## src/rtl/f_mux_sweeper_pkg.sv

```systemverilog
// Shared types and constants for the f_MUX sweeper: FSM state encoding and the
// reference truth table of the 3-input f_MUX block.
package f_mux_sweeper_pkg;

  typedef enum logic [2:0] {
    StIdle,
    StDrive,
    StSettle,
    StSample,
    StDone
  } state_e;

  // Expected s indexed by {a,b,c}, a is the MSB.
  localparam logic [7:0] F_MUX_TRUTH = 8'hA5;

  localparam logic [2:0] LastIdx = 3'd7;

endpackage

```

## src/rtl/f_mux_sweeper_settle_timer.sv

```systemverilog
// Loadable 4-bit down-counter with a zero flag; times the settle gap between
// driving a vector and sampling the checked block's output.
module f_mux_sweeper_settle_timer (
  input  logic       clk,
  input  logic       reset,
  input  logic       load,
  input  logic [3:0] load_val,
  input  logic       dec,
  output logic       zero
);

  logic [3:0] count_q, count_d;

  always_comb begin
    count_d = count_q;
    if (load) begin
      count_d = load_val;
    end else if (dec && (count_q != 4'd0)) begin
      count_d = count_q - 4'd1;
    end
  end

  always_ff @(posedge clk or posedge reset) begin
    if (reset) begin
      count_q <= 4'd0;
    end else begin
      count_q <= count_d;
    end
  end

  assign zero = (count_q == 4'd0);

endmodule

```

## src/rtl/f_mux_sweeper.sv

```systemverilog
// Clocked stimulus generator and checker for the 3-input f_MUX block: sweeps all
// eight {a,b,c} vectors, samples s after a settle gap and reports the mismatches.
module f_mux_sweeper
  import f_mux_sweeper_pkg::*;
#(
  parameter logic [7:0]  EXPECTED = F_MUX_TRUTH,
  parameter int unsigned SETTLE   = 1
) (
  input  logic       clk,
  input  logic       reset,
  input  logic       start,
  input  logic       s,
  output logic       a,
  output logic       b,
  output logic       c,
  output logic       busy,
  output logic       done,
  output logic       pass,
  output logic [3:0] err_count,
  output logic [7:0] err_map
);

  localparam bit         HasSettle  = (SETTLE > 0);
  // The timer is reloaded with SETTLE-1 so that its zero flag marks the last settle cycle.
  localparam logic [3:0] SettleLoad = HasSettle ? 4'(SETTLE - 1) : 4'd0;

  state_e     state_q, state_d;
  logic [2:0] idx_q, idx_d;
  logic [2:0] abc_q, abc_d;
  logic [3:0] err_count_q, err_count_d;
  logic [7:0] err_map_q, err_map_d;
  logic       pass_q, pass_d;
  logic       timer_load, timer_dec, timer_zero;

  f_mux_sweeper_settle_timer u_settle_timer (
    .clk      (clk),
    .reset    (reset),
    .load     (timer_load),
    .load_val (SettleLoad),
    .dec      (timer_dec),
    .zero     (timer_zero)
  );

  always_comb begin
    state_d     = state_q;
    idx_d       = idx_q;
    abc_d       = abc_q;
    err_count_d = err_count_q;
    err_map_d   = err_map_q;
    pass_d      = pass_q;
    timer_load  = 1'b0;
    timer_dec   = 1'b0;
    unique case (state_q)
      StIdle: begin
        if (start) begin
          state_d     = StDrive;
          idx_d       = 3'd0;
          abc_d       = 3'd0;
          err_count_d = 4'd0;
          err_map_d   = 8'h00;
          pass_d      = 1'b0;
        end
      end
      StDrive: begin
        timer_load = 1'b1;
        state_d    = HasSettle ? StSettle : StSample;
      end
      StSettle: begin
        timer_dec = 1'b1;
        if (timer_zero) begin
          state_d = StSample;
        end
      end
      StSample: begin
        if (s != EXPECTED[idx_q]) begin
          err_map_d[idx_q] = 1'b1;
          err_count_d      = err_count_q + 4'd1;
        end
        if (idx_q == LastIdx) begin
          state_d = StDone;
          abc_d   = 3'd0;
          pass_d  = (err_count_d == 4'd0);
        end else begin
          idx_d   = idx_q + 3'd1;
          abc_d   = idx_d;
          state_d = StDrive;
        end
      end
      StDone: begin
        state_d = StIdle;
      end
      default: begin
        state_d = StIdle;
      end
    endcase
  end

  always_ff @(posedge clk or posedge reset) begin
    if (reset) begin
      state_q     <= StIdle;
      idx_q       <= 3'd0;
      abc_q       <= 3'd0;
      err_count_q <= 4'd0;
      err_map_q   <= 8'h00;
      pass_q      <= 1'b0;
    end else begin
      state_q     <= state_d;
      idx_q       <= idx_d;
      abc_q       <= abc_d;
      err_count_q <= err_count_d;
      err_map_q   <= err_map_d;
      pass_q      <= pass_d;
    end
  end

  assign {a, b, c}  = abc_q;
  assign busy       = (state_q == StDrive) || (state_q == StSettle) || (state_q == StSample);
  assign done       = (state_q == StDone);
  assign pass       = pass_q;
  assign err_count  = err_count_q;
  assign err_map    = err_map_q;

endmodule

```

## config.mk

```make
export PLATFORM = ihp-sg13g2
export DESIGN_NAME = f_mux_sweeper
export DESIGN_NICKNAME = d
export VERILOG_FILES = /design/src/rtl/f_mux_sweeper_pkg.sv /design/src/rtl/f_mux_sweeper_settle_timer.sv /design/src/rtl/f_mux_sweeper.sv
export SDC_FILE = /design/constraint.sdc
export NUM_CORES = 1
export LEC_CHECK = 0
export ABC_AREA = 1
export BUFFER_PORTS_ARGS = -buffer_cell sg13g2_buf_2
export CAP_MARGIN = 40
export CORE_MARGIN = 24
export CORE_UTILIZATION = 50
export DETAILED_ROUTE_END_ITERATION = 8
export GPL_ROUTABILITY_DRIVEN = 0
export MAX_ROUTING_LAYER = Metal4
export PLACE_DENSITY = 0.77
export SYNTH_ARGS = -nofsm -noshare
export SYNTH_HDL_FRONTEND = slang
export SYNTH_HIERARCHICAL = 1
export SYNTH_SLANG_ARGS = --single-unit
```

## constraint.sdc

```tcl
create_clock -name clk -period 1.1 [get_ports clk]
set_input_delay 0.22 -clock clk [delete_from_list [all_inputs] [get_ports clk]]
set_output_delay 0.22 -clock clk [all_outputs]
set_load 0.01 [all_outputs]
```

# Yosys cells after proc, flatten, opt, wreduce, memory -nomap -nowiden
# Memory sizes are Yosys's and may differ from the RTL's.
# Index checks and enable logic that the tools add are counted.
# word_totals
out_inout_bits,18
memories,1
ramBits,0
latch_bits,0
regBits,26
inputBits,4
mem_bits_ro,8
wordCells,66
# mem_list
name,words,word_bits,read_ports,rd_clocked_by_memory_dff,write_ports,line_no,rtl
(name not given),8,1,1,0,0,f_mux_sweeper.sv:75,if (s != EXPECTED[idx_q]) begin
# classes
magnitude_cmp,2
reduce_logical,15
n_mul,0
muxes,26
n_div,0
eq_ne,11
n_addsub,3
n_bitwise,1
shift,0
# ops
op,n
two-way mux 4 bit,5
two-way mux 3 bit,6
two-way mux 8 bit,2
one-hot mux 8 bit (2 select lines),1
one-hot mux 3 bit (2 select lines),2
one-hot mux 3 bit (4 select lines),1
!= test 2 bit (second input constant),5
AND reduction 3 bit,3
zero test 4 bit,2
OR 8 bit,1
one-hot mux 4 bit (2 select lines),1
equality test 3 x 2 -> 1 bit (second input constant),2
equality test 3 bit (second input constant),2
two-way mux 1 bit,6
adder 4 x 1 -> 4 bit (second input constant),1
< comparator 3 x 4 -> 1 bit (second input constant),1
AND reduction 2 bit,2
nonzero test 2 bit,2
nonzero test 4 bit,1
subtractor 4 x 1 -> 4 bit (second input constant),1
adder 3 x 1 -> 3 bit (second input constant),1
demux 1 bit (select 3 bit),1
equality test 3 x 1 -> 1 bit (second input constant),1
greater-or-equal comparator 3 x 1 -> 1 bit (second input constant),1
5 further kinds,7

# Depth between registers and ports, before layout
# Gate-level depths: netlist of the first run.
# depth
depth_word,8
mapped_depth,10
ltp_nobuf,10

# Hierarchy
# The synthesis of the first run kept the hierarchy.
# modules_own_cells
module,cells_per_inst,area_per_inst_um2,n_inst,seq_area_each_um2
f_mux_sweeper,123,1954.1,1,1077.8
f_mux_sweeper_settle_timer,38,477.2,1,196.0

# Worst setup path before layout of the first run
# Ideal clock, no wire load.
# synth_path
path_type,reg-to-reg
from,reg idx_q[2]
to,"reg err_count_q[3], in the netlist err_count[3]"
path_buffers,0
path_slack_ps,81
stages_incl_launch_ff,9
required_time_ps,983
t_arrival_ps,902
setup_ps,117
period_less_slack_ps,1019
cell_sequence,dfrbpq_1 > xor2_1 > nand2_2 > nand2_2 > nand3_1 > nor2_2 > xor2_1 > nand2_1 > nand2_1
# synth_between
elab_chain_cells,6
# synth_lines
item,line_no,rtl
start: declaration,f_mux_sweeper.sv:28,"logic [2:0] idx_q, idx_d;"
start signal: assignment,f_mux_sweeper.sv:108,idx_q <= idx_d;
memory (8 x 1 bit),n/a,
two-way mux 1 bit (implied by the code),f_mux_sweeper.sv:75,
!= test 1 bit,f_mux_sweeper.sv:75,
two-way mux 4 bit,f_mux_sweeper.sv:75,
two-way mux 4 bit,f_mux_sweeper.sv:53,unique case (state_q)
one-hot mux 4 bit (2 select lines),f_mux_sweeper.sv:53,
end signal: assignment,f_mux_sweeper.sv:110,err_count_q <= err_count_d;
end: declaration,f_mux_sweeper.sv:30,"logic [3:0] err_count_q, err_count_d;"
# No other way between the ends. The select of a mux whose other input is x is not followed.
# A chain may end at the register's enable or synchronous reset.

# Worst setup path after layout of the first run
# layout_path
from,reg idx_q[2]
to,"reg pass_q, in the netlist pass"
# layout_between
elab_chain_cells,8
word_cells_on_any_way,11
cone_classes,eq/ne: 3; mux: 5; reduce/logical: 2; memory: 1
# layout_lines
item,line_no,rtl
memory (8 x 1 bit),n/a,
two-way mux 1 bit (implied by the code),f_mux_sweeper.sv:75,
!= test 1 bit,f_mux_sweeper.sv:75,
two-way mux 4 bit,f_mux_sweeper.sv:75,
two-way mux 4 bit,f_mux_sweeper.sv:53,
zero test 4 bit,f_mux_sweeper.sv:82,pass_d = (err_count_d == 4'd0);
two-way mux 1 bit,f_mux_sweeper.sv:79,if (idx_q == LastIdx) begin
one-hot mux 1 bit (2 select lines),f_mux_sweeper.sv:53,
end signal: assignment,f_mux_sweeper.sv:112,pass_q <= pass_d;
end: declaration,f_mux_sweeper.sv:32,"logic pass_q, pass_d;"
# Parallel ways exist; a longest one is shown, timed or not. The select of a mux whose other input is x is not followed.

==> implementation parameters, run 1 <==
Parameter                              Value

Critical path
  Worst-path fanout max ... 4
  Critical path buffer and inverter count ... 1
  Crit path max-delay cell type ... sg13g2_dfrbpq_2
  Critical Path Start Type ... register
  Critical path's largest stage delay ... roughly 220 ps
  Setup crit end kind ... register
  Critical path start-end classification ... register to register
  Worst path top cell family by delay ... simple AND/OR/NAND/NOR gates
  CP Data Arrival Time ... 1110 ps
  Endpoint required time on the critical path ... 1180 ps
  Series of cell instances along the critical path ... xor2_1 -> nand2_2 -> nand2_2 -> nand3_1 -> buf_4 -> nor2_2 -> xnor2_1 -> nand2_1 -> nand2_1

Logic synthesis
  Yosys warning count ... 4
  Post-Synthesis Mean Instance Area ... around 15 µm²
  Register bit total from synthesis ... 26
  Seq/Total Area, Yosys ... a little over half
  Netlist area before placement ... 2431 µm²
  Cell count after synthesis ... 161
  Post-synth cell types ... 22

Power
  Share of power burned in the clock network ... between 10% and 20%
  Ratio of total power to cell area ... 1284 nW/µm²
  Power after layout ... between 0.003 and 0.004 W
  Power spent charging and discharging nets ... ~0.0012 W
  VDD IR max ... 10.10 mV
  Internal ... between 0.002 and 0.003 W
  Power share of the combinational group ... 36.3%
  Leakage ... 110.8 nW
  Switching part of the total ... 31.36%
  Share of power burned in registers ... 53.7%

CTS
  CTS sink count ... 26
  Source-to-sink clock delay at the later pin of the worst-skew pair ... 200 ps
  Number of buffers inserted for hold repair after clock tree synthesis ... 0
  Number of levels the H-tree was split into ... 2
  Deepest clock path buffer count ... 2
  Number of buffers created by CTS ... 5
  Root Buffer Master ... sg13g2_buf_4
  Clk slew on worst S/H paths ... approximately 50 ps
  TritonCTS clock tree ... done

Place
  Pre-CTS worst setup slack ... -17.21 ps
  Placed wire-length estimate ... 3385 µm
  Area of placed instances ... 2734 µm²
  Number of I/O port buffers ... 21

STA
  Worst clock skew on the final layout ... 5.529 ps
  Tightest hold margin ... approximately 230 ps
  Final Hold Fails ... 0
  Final setup slack of the worst path ... between 60 and 70 ps
  Minimum period implied by the final worst setup slack ... 1033 ps
  Worst-Margin Slew ... 178.8 ps
  Max Slew Vio Count ... 0
  Unrepaired setup endpoints after global routing ... true
  Maximum clock frequency ... 968.0 MHz
  Final Setup Violations ... 0
  Normalized max-slew margin ... just over 90%
  Period Utilization, post-route ... about 94%
  Max-fanout violation count ... 0

Routing
  Residual DRC count ... 0
  Initial drt markers ... 82
  Ratio of routed vias to standard cells ... 5.523
  Drt first pass iters ... 4
  Total length of routed wires ... around 4300 µm
  Routed WL per cell ... 20.05 µm
  Final ANT Viol Nets ... 0
  Total number of vias ... approximately 1200

Finish
  Ratio of cells with drive above 1 in the final layout ... about a quarter
  Non-Filler Cell Area, Final ... 2905 µm²
  Diodes inserted ... 0
  Final Util ... 64.95%
  Final-stage net count ... roughly 220
  Layout overhead on the synthesized area ... 19.48%

Floorplan
  Number of primary I/O pins ... 22
  Die extent in y ... 117.7 µm
  Tapcells ... 0
  Die area ... 13860 µm²
  Width of the chip ... between 100 and 150 µm
  Number of rows in the core area ... 17
  Area inside the core boundary ... 4473 µm²
  Effective utilization at floorplan ... 54.36%

GRT
  Global route total overflow ... 0
  Antenna violations before repair ... 0
  GRT Util Overall ... 6.346%
  First-pass GRT wire length ... 7164 µm
  Largest net degree at the start of global routing ... 9
  Vias in the first global route ... roughly 1200

Status
  Outcome ... completed

Min path
  Class of the tightest hold or removal check ... input pin to register

Flow run
  Number of max-cap violations ... 0
==> sequential cells by signal (all words and copies together) (netlist names) <==
register                cells
err_map                     8
err_count                   4
u_settle_timer/count_q      4
abc_q                       3
idx_q                       3
state_q                     3
pass                        1
==> worst min-delay path, cell delays in order <==
cell             delay (ps)
sg13g2_buf_2             60
sg13g2_inv_1             40
sg13g2_a221oi_1          70
==> logic make-up after synthesis <==
| group | count (synthesis) | synth area share, % |
|---|---|---|
| AOI/OAI and AO/OA | 26 | 10.07 |
| xor gates and xnor gates | 7 | 4.179 |
| buffers and inverters | 27 | 6.343 |
| DFF | 26 | 52.39 |
| other | 1 | 0.2985 |
| and+or+nand+nor | 74 | 26.72 |
==> power by group through the flow <==
| stage | Clock (W) | Combinational [W] | Sequential [W] |
|---|---|---|---|
| CTS | 0.000384 | 0.00130 | 0.00200 |
| finish | 0.000375 | 0.00135 | 0.00200 |
| floorplan | 0 | 0.000810 | 0.00202 |
| global placement | 0 | 0.00125 | 0.00200 |
| detailed placement | 0 | 0.00129 | 0.00202 |
| global route | 0.000414 | 0.00154 | 0.00204 |
==> area by class of cell <==
type,count,area [µm²]
fill,242,1568
multi-input combinational,107,996.1
clock buffer,5,72.58
inverter,27,154.2
sequential,26,1281
clock inverter,2,10.89
tie,4,29.03
timing repair buffer,43,361.1
==> layout by cell type, fill, tap and decap left out, drive strengths merged, types with 3 or more instances in the layout <==
cell type  instances
nand3              8
buf               48
dfrbpq            26
nand2             38
a21oi              9
xnor2              4
tielo              4
inv               29
nor2              16
o21ai             15
xor2               3
nor3               7
==> through the flow <==
step                      instances  setup TNS [ps]
after floorplan                 164               0
after global placement          197               0
after detailed placement        197          -32.86
after CTS                       204               0
after global routing            214          -42.36
final                           214               0
==> synth_stat cells, drive strengths merged <==
cell type,instances,share of area [%]
nor2b,1,0.37
o21ai,15,5.6
a221oi,1,0.60
nor2,16,5.2
a21oi,9,3.4
and2,1,0.37
nand2,38,13
xor2,3,1.8
nand2b,2,0.75
nand3,8,3.0
and3,1,0.52
xnor2,4,2.4
a21o,1,0.52
tielo,1,0.30
dfrbpq,26,52
nor3,7,3.8
inv,27,6.3
==> routing by layer <==
layer	share of wire, %	global-route usage (%)	routed length [µm]	up-vias
Metal2	54	12.02	2319	526
Metal3	43	6.862	1852	23
Metal5	0	-	0	-
Metal1	-	-	-	633
Metal4	2.8	0	119	0
==> repair_timing <==
action                                  4_1_cts  5_1_grt
pin swaps                                     0        6
endpoints found under the hold margin         0        0
endpoints found under the setup margin        2       10
setup buffers                                 0       11
resized for setup                             1        3
==> path summary, 6_finish.rpt <==
kind,startpoint,endpoint,slack (ps),cells after the start
worst max register to register,idx_q[2],pass,70,9
worst min register to register,err_map[6],err_map[6],290,2
max in group asynchronous,reset,abc_q[2],520,3
worst min-delay path,start,state_q[0],230,3
worst max-delay path,idx_q[2],pass,70,9
min in group asynchronous,reset,u_settle_timer/count_q[2],310,2
Power figures use the tool's default switching activity.
==> run 2, diff against run 1 <==
--- a/config.mk
+++ b/config.mk
@@ -13,8 +13,8 @@
 export DETAILED_ROUTE_END_ITERATION = 8
 export GPL_ROUTABILITY_DRIVEN = 0
 export MAX_ROUTING_LAYER = Metal4
-export PLACE_DENSITY = 0.77
+export PLACE_DENSITY = 0.78
+export REMOVE_ABC_BUFFERS = 1
 export SYNTH_ARGS = -nofsm -noshare
 export SYNTH_HDL_FRONTEND = slang
-export SYNTH_HIERARCHICAL = 1
 export SYNTH_SLANG_ARGS = --single-unit
==> run 2 against run 1 <==
Compared with the run above: the flow now finishes with violations (negative setup slack); non-clock buffer count down 4; combinational power decreased by 16%; critical endpoint unchanged; via count down 8.4%; first-iteration DRC count up 68%; wire length shrank 3.4%; clock-buffer cell count unchanged; highest routed layer unchanged; register-to-register slack got worse by 70 ps; largest power group unchanged; largest cell class unchanged.
==> implementation parameters, run 2 <==
Parameter                              Value

Power
  Power spent charging and discharging nets ... 0.001025 W
  VDD IR max ... 13.55 mV
  Internal ... 0.002245 W
  Share of power burned in the clock network ... under 10%
  Leakage ... about 110 nW
  Switching part of the total ... 31.35%
  Share of power burned in registers ... around 57%
  Power share of the combinational group ... 34.6%
  Ratio of total power to cell area ... 1212 nW/µm²
  Power after layout ... 0.003270 W

STA
  Worst-Margin Slew ... 252.0 ps
  Normalized max-slew margin ... 89.95%
  Final Setup Violations ... 2
  Period Utilization, post-route ... 100.6%
  Max-fanout violation count ... 0
  Max Slew Vio Count ... 0
  Maximum clock frequency ... 903.5 MHz
  Final setup slack of the worst path ... -6.751 ps
  Minimum period implied by the final worst setup slack ... 1107 ps
  Final Hold Fails ... 0
  Worst clock skew on the final layout ... roughly 12 ps
  Unrepaired setup endpoints after global routing ... true

Critical path
  Cell mode on critical path ... sg13g2_nand2_1
  Critical Path Start Type ... register
  Critical path start-end classification ... register to register
  Endpoint required time on the critical path ... about 1200 ps
  Critical path buffer and inverter count ... 1
  Series of cell instances along the critical path ... inv_2 -> nand2_1 -> nand3_1 -> nand2_2 -> nand3_1 -> xnor2_1 -> nor2_1 -> nand2_1 -> nand2_1
  Worst-path fanout max ... 4
  Setup crit end kind ... register
  Critical path's largest stage delay ... 230 ps
  Worst path top cell family by delay ... simple AND/OR/NAND/NOR gates
  Crit path max-delay cell type ... sg13g2_dfrbpq_2
  CP Data Arrival Time ... between 1000 and 1500 ps

CTS
  CTS sink count ... 26
  Number of levels the H-tree was split into ... 2
  Deepest clock path buffer count ... 2
  Number of buffers inserted for hold repair after clock tree synthesis ... 0
  TritonCTS clock tree ... done
  Root Buffer Master ... sg13g2_buf_2
  Source-to-sink clock delay at the later pin of the worst-skew pair ... 210 ps
  Clk slew on worst S/H paths ... 80 ps
  Number of buffers created by CTS ... 5

Status
  Failing checks ... negative setup slack
  Outcome ... complete, but fails checks

Logic synthesis
  Register bit total from synthesis ... 26
  Area share of the largest cell type after synthesis ... 55.36%
  Top flip-flop cell by instance count after synthesis ... sg13g2_dfrbpq_1
  Largest cells by area after synthesis ... sg13g2_dfrbpq_1 (55%), sg13g2_nand2_1 (7.3%), sg13g2_nor2_1 (5.4%), sg13g2_a21oi_1 (4.7%), sg13g2_inv_1 (4.5%)
  Post-Synthesis Mean Instance Area ... 15.54 µm²
  Seq/Total Area, Yosys ... a little under three fifths
  Cell count after synthesis ... 148
  Most repeated cell in the gate-level netlist after synthesis ... sg13g2_dfrbpq_1
  Synth area leader ... sg13g2_dfrbpq_1
  Netlist area before placement ... around 2300 µm²
  Commonest cells in the netlist ... sg13g2_dfrbpq_1 (26), sg13g2_nand2_1 (23), sg13g2_inv_1 (19)
  Post-synth cell types ... 19
  Yosys warning count ... 1

Floorplan
  Effective utilization at floorplan ... 52.90%
  Die extent in y ... 115.8 µm
  Number of primary I/O pins ... 22
  Number of rows in the core area ... 17
  Area inside the core boundary ... about 4300 µm²
  Tapcells ... 0
  Die area ... between 10000 and 15000 µm²
  Width of the chip ... roughly 120 µm

Routing
  Routed WL per cell ... 21.36 µm
  Drt first pass iters ... 4
  Total length of routed wires ... ~4100 µm
  Residual DRC count ... 0
  Ratio of routed vias to standard cells ... 5.582
  Total number of vias ... 1083
  Initial drt markers ... 138
  Final ANT Viol Nets ... 0

GRT
  Vias in the first global route ... 1067
  First-pass GRT wire length ... 6458 µm
  Largest net degree at the start of global routing ... 9
  GRT Util Overall ... 5.970%
  Global route total overflow ... 0
  Antenna violations before repair ... 0

Finish
  Leading cell type in the layout, fill and taps excluded ... sg13g2_buf_2
  Layout overhead on the synthesized area ... 17.27%
  Diodes inserted ... 0
  Commonest cells after routing, fill and taps aside ... sg13g2_buf_2 (27), sg13g2_nand2_1 (23), sg13g2_dfrbpq_1 (23), sg13g2_inv_1 (21), sg13g2_buf_1 (17)
  Max FFs per register ... 8
  Fill cell instance count of the final layout ... between 200 and 250
  Final-stage net count ... ~200
  Non-Filler Cell Area, Final ... 2698 µm²
  Reg area ... around 1300 µm²
  Ratio of cells with drive above 1 in the final layout ... 25.26%
  Area of the multi-input gates ... 874.5 µm²

Place
  Number of I/O port buffers ... 21
  Area of placed instances ... 2580 µm²
  Placed wire-length estimate ... around 3200 µm

Flow run
  Number of max-cap violations ... 0

Min path
  Class of the tightest hold or removal check ... input pin to register
==> run 2: area by class of cell <==
class	instances	area share [%]
Inverter	26	6.120
Clock inverter	2	0.4035
Sequential cell	26	47.41
Clock buffer	5	1.681
Timing Repair Buffer	39	11.97
Multi-Input combinational cell	96	32.41
==> run 2: final timing paths <==
check                      cells after the start  slack [ps]  startpoint                   endpoint
max                                            9          -7    idx_q[0]                       pass
min                                            3         210       start                 state_q[0]
max reg2reg                                    9          -7    idx_q[0]                       pass
min reg2reg                                    2         290  err_map[2]                 err_map[2]
max in group asynchronous                      3         480       reset                 err_map[6]
min in group asynchronous                      2         360       reset  u_settle_timer.count_q[0]
==> run 2: worst register-to-register path, delay by kind of cell (launching register included) <==
family / cells / stage delay [ps]
flops: 1 / 230
xor+xnor: 1 / 160
simple gates: 7 / 550
buf+inv: 1 / 30
==> run 2: layer usage <==
metal / part of all wire, % / wire, µm / global-route usage (%)
Metal5: 0 / 0 / -
Metal4: 2.4 / 101 / 0
Metal3: 39 / 1615 / 6.343
Metal2: 59 / 2427 / 11.45
==> run 2: kinds of logic (layout without fill, tap and decap cells) <==
logic type	count (synthesis)	count (layout)	share of synthesized area, %
and+or+nand+nor	67	67	24.61
DFF	26	26	55.36
buffers and inverters	26	72	7.177
AOI/OAI and AO/OA	24	24	9.700
xor gates and xnor gates	5	5	3.155
==> run 2: through the flow <==
step	setup slack, ps	util (%)	hold WS (ps)	setup TNS (ps)	cells
after CTS	6.284	61.03	199.9	0	190
after global placement	56.96	59.32	272.1	0	181
final	-6.751	62.04	207.0	-10.53	194
after global routing	-114.9	62.04	198.3	-555.9	194
after detailed placement	-43.48	59.32	275.1	-65.55	181
after floorplan	58.41	-	258.1	0	148
==> run 2: power groups by stage <==
stage / clock network [W] / logic [W] / registers, W
6_report: 0.000283 / 0.00113 / 0.00186
5_1_grt: 0.000340 / 0.00128 / 0.00188
4_1_cts: 0.000296 / 0.00108 / 0.00185
3_5_place_dp: 0 / 0.00105 / 0.00188
3_3_place_gp: 0 / 0.00102 / 0.00186
2_1_floorplan: 0 / 0.000606 / 0.00190
==> run 2: timing repair <==
| item | in CTS | in global routing |
|---|---|---|
| setup buffers | 2 | 4 |
| gates resized for setup | 2 | 4 |
| pin swaps | 2 | 6 |
| endpoints found under the setup margin | 3 | 16 |
==> run 3, diff against run 2 <==
--- a/config.mk
+++ b/config.mk
@@ -8,7 +8,7 @@
 export ABC_AREA = 1
 export BUFFER_PORTS_ARGS = -buffer_cell sg13g2_buf_2
 export CAP_MARGIN = 40
-export CORE_MARGIN = 24
+export CORE_MARGIN = 18
 export CORE_UTILIZATION = 50
 export DETAILED_ROUTE_END_ITERATION = 8
 export GPL_ROUTABILITY_DRIVEN = 0
==> run 3 against run 2 <==
Compared with the run above: the flow still finishes with violations (negative setup slack); wire length is 0.80% higher; highest routed layer unchanged; largest cell class unchanged; combinational power about the same; total power shrank 0.41%; die area shrank 20%; cell area grew 0.13%; utilization is 0.53 points higher; final cell count stayed put; sequential share of layout area shrank 0.13 points; clock-buffer cell count did not move; global-route usage up 2.2 points.
==> implementation parameters, run 3 (synthesis gave the netlist of run 2 again) <==
Parameter                              Value

Status
  Outcome ... complete, but fails checks
  Failing checks ... negative setup slack

Routing
  Metal2 wire length ... about 2300 µm
  Final ANT Viol Nets ... 0
  Routed WL per cell ... 21.53 µm
  Drt first pass iters ... 4
  Metal3 wire length ... 1704 µm
  Routed length on Metal4 ... 200 µm
  Total length of routed wires ... 4177 µm
  Residual DRC count ... 0
  Total number of vias ... 1124
  Ratio of routed vias to standard cells ... between 5 and 6
  Initial drt markers ... 65

CTS
  CTS sink count ... 26
  Root Buffer Master ... sg13g2_buf_2
  Number of buffers created by CTS ... 5
  TritonCTS clock tree ... done
  Clk slew on worst S/H paths ... 80 ps
  Source-to-sink clock delay at the later pin of the worst-skew pair ... 210 ps
  Number of buffers inserted for hold repair after clock tree synthesis ... 0
  Number of levels the H-tree was split into ... 2
  Deepest clock path buffer count ... 2

Finish
  Final Util ... ~63%
  Number of non-filler instances in the completed layout ... 194
  Layout overhead on the synthesized area ... 17.43%
  Max FFs per register ... 8
  Diodes inserted ... 0
  Commonest cells after routing, fill and taps aside ... sg13g2_buf_2 (27), sg13g2_dfrbpq_1 (24), sg13g2_inv_1 (21), sg13g2_nand2_1 (21)
  Final-stage net count ... 198
  Ratio of cells with drive above 1 in the final layout ... roughly a quarter
  Leading cell type in the layout, fill and taps excluded ... sg13g2_buf_2
  Fill cell instance count of the final layout ... 246

Critical path
  Worst-path fanout max ... 4
  Critical path buffer and inverter count ... 1
  Series of cell instances along the critical path ... xnor2_1 -> nand2b_2 -> nand2_2 -> nand3_1 -> buf_4 -> nor2_2 -> xor2_1 -> nand2_1 -> nand2_1
  Worst path top cell family by delay ... simple AND/OR/NAND/NOR gates
  CP Data Arrival Time ... 1200 ps
  Critical path start-end classification ... register to register
  Start point of the critical path ... idx_q[2]
  Critical Path Start Type ... register
  Endpoint required time on the critical path ... 1200 ps
  Crit path max-delay cell type ... sg13g2_dfrbpq_2
  Cell mode on critical path ... sg13g2_nand2_1
  Worst r2r src ... idx_q[2]
  Setup crit end kind ... register
  Critical path's largest stage delay ... 240 ps

Floorplan
  Tapcells ... 0
  Number of primary I/O pins ... 22
  Width of the chip ... around 100 µm
  Die extent in y ... 103.8 µm
  Die area ... 10780 µm²
  Area inside the core boundary ... between 4000 and 5000 µm²
  Number of rows in the core area ... 17
  Effective utilization at floorplan ... 53.28%

Power
  Power after layout ... around 0.0033 W
  Switching part of the total ... 31.33%
  Ratio of total power to cell area ... 1205 nW/µm²
  VDD IR max ... 13.30 mV
  Power share of the combinational group ... 34.1%
  Share of power burned in the clock network ... about 9%
  Share of power burned in registers ... 57.0%
  Power spent charging and discharging nets ... 0.001020 W
  Internal ... 0.002236 W
  Leakage ... 110.8 nW

STA
  Final setup slack of the worst path ... -0.1101 ps
  Final Setup Violations ... 1
  Period Utilization, post-route ... 100.0%
  Max-fanout violation count ... 0
  Normalized max-slew margin ... 89.72%
  Unrepaired setup endpoints after global routing ... true
  Minimum period implied by the final worst setup slack ... ~1100 ps
  Worst-Margin Slew ... 257.7 ps
  Max Slew Vio Count ... 0
  Setup tns final ... -0.1101 ps
  Worst clock skew on the final layout ... about 7.1 ps
  Final Hold Fails ... 0
  Maximum clock frequency ... roughly 910 MHz

Place
  Number of I/O port buffers ... 21
  Pre-CTS worst setup slack ... -24.04 ps
  Placed wire-length estimate ... roughly 3200 µm
  Placed cells ... 180

GRT
  Antenna violations before repair ... 0
  Global-route track usage on Metal3 ... roughly 8.4%
  First-pass GRT wire length ... 6890 µm
  Vias in the first global route ... approximately 1200
  Largest net degree at the start of global routing ... 9
  Global routing usage on Metal2 ... 15.45%
  Most Used Layer, Global Route ... Metal2
  Metal4 track demand over resource ... 0.5000%
  GRT Util Overall ... around 8%
  Global route total overflow ... 0

Min path
  Critical hold path startpoint ... start
  Class of the tightest hold or removal check ... input pin to register

Flow run
  Number of max-cap violations ... 0
==> run 3: worst paths after layout <==
path | depth (start not counted) | endpoint | slack [ps]
worst max-delay path | 9 | err_count[3] | -0.1
worst min-delay path | 3 | state_q[0] | 210
worst max register to register | 9 | err_count[3] | -0.1
worst min register to register | 2 | u_settle_timer.count_q[3] | 290
max in group asynchronous | 3 | u_settle_timer.count_q[2] | 510
min in group asynchronous | 2 | u_settle_timer.count_q[1] | 280
==> run 3: layer usage <==
layer	part of all wire [%]	vias up
Metal1	-	582
Metal2	54	501
Metal3	41	41
Metal4	4.8	0
Metal5	0	-
==> run 3: power by group through the flow <==
stage	clock network, W	logic (W)	registers (W)
detailed placement	0	0.00104	0.00188
finish	0.000290	0.00111	0.00186
global placement	0	0.00101	0.00186
global route	0.000343	0.00127	0.00188
floorplan	0	0.000606	0.00190
CTS	0.000299	0.00105	0.00186
==> run 3: worst reg2reg max path: cells and delay by family, from the launching register on <==
| family | cells | stage delay (ps) |
|---|---|---|
| xor gates and xnor gates | 2 | 240 |
| buffers and inverters | 1 | 110 |
| and+or+nand+nor | 6 | 400 |
| DFF | 1 | 240 |
==> run 3: repair_timing <==
item | CTS | global route
setup buffers | 1 | 6
pin swaps | 2 | 4
endpoints found under the setup margin | 3 | 12
gates resized for setup | 2 | 4
==> run 3: area by class of cell <==
class | count | area, µm² | area share (%)
multi-input cells | 96 | 872.7 | 32.30
clock inverters | 2 | 10.89 | 0.4030
clock buffers | 5 | 45.36 | 1.679
inverters | 26 | 165.1 | 6.111
flip-flops and latches | 26 | 1277 | 47.28
repair buffers | 39 | 330.2 | 12.22
==> run 3: per-stage QoR <==
step | hold WS (ps) | instance area (µm²)
floorplan | 258.1 | 2301
global placement | 271.1 | 2571
detailed placement | 273.4 | 2571
CTS | 200.3 | 2645
global route | 197.4 | 2702
finish | 206.2 | 2702
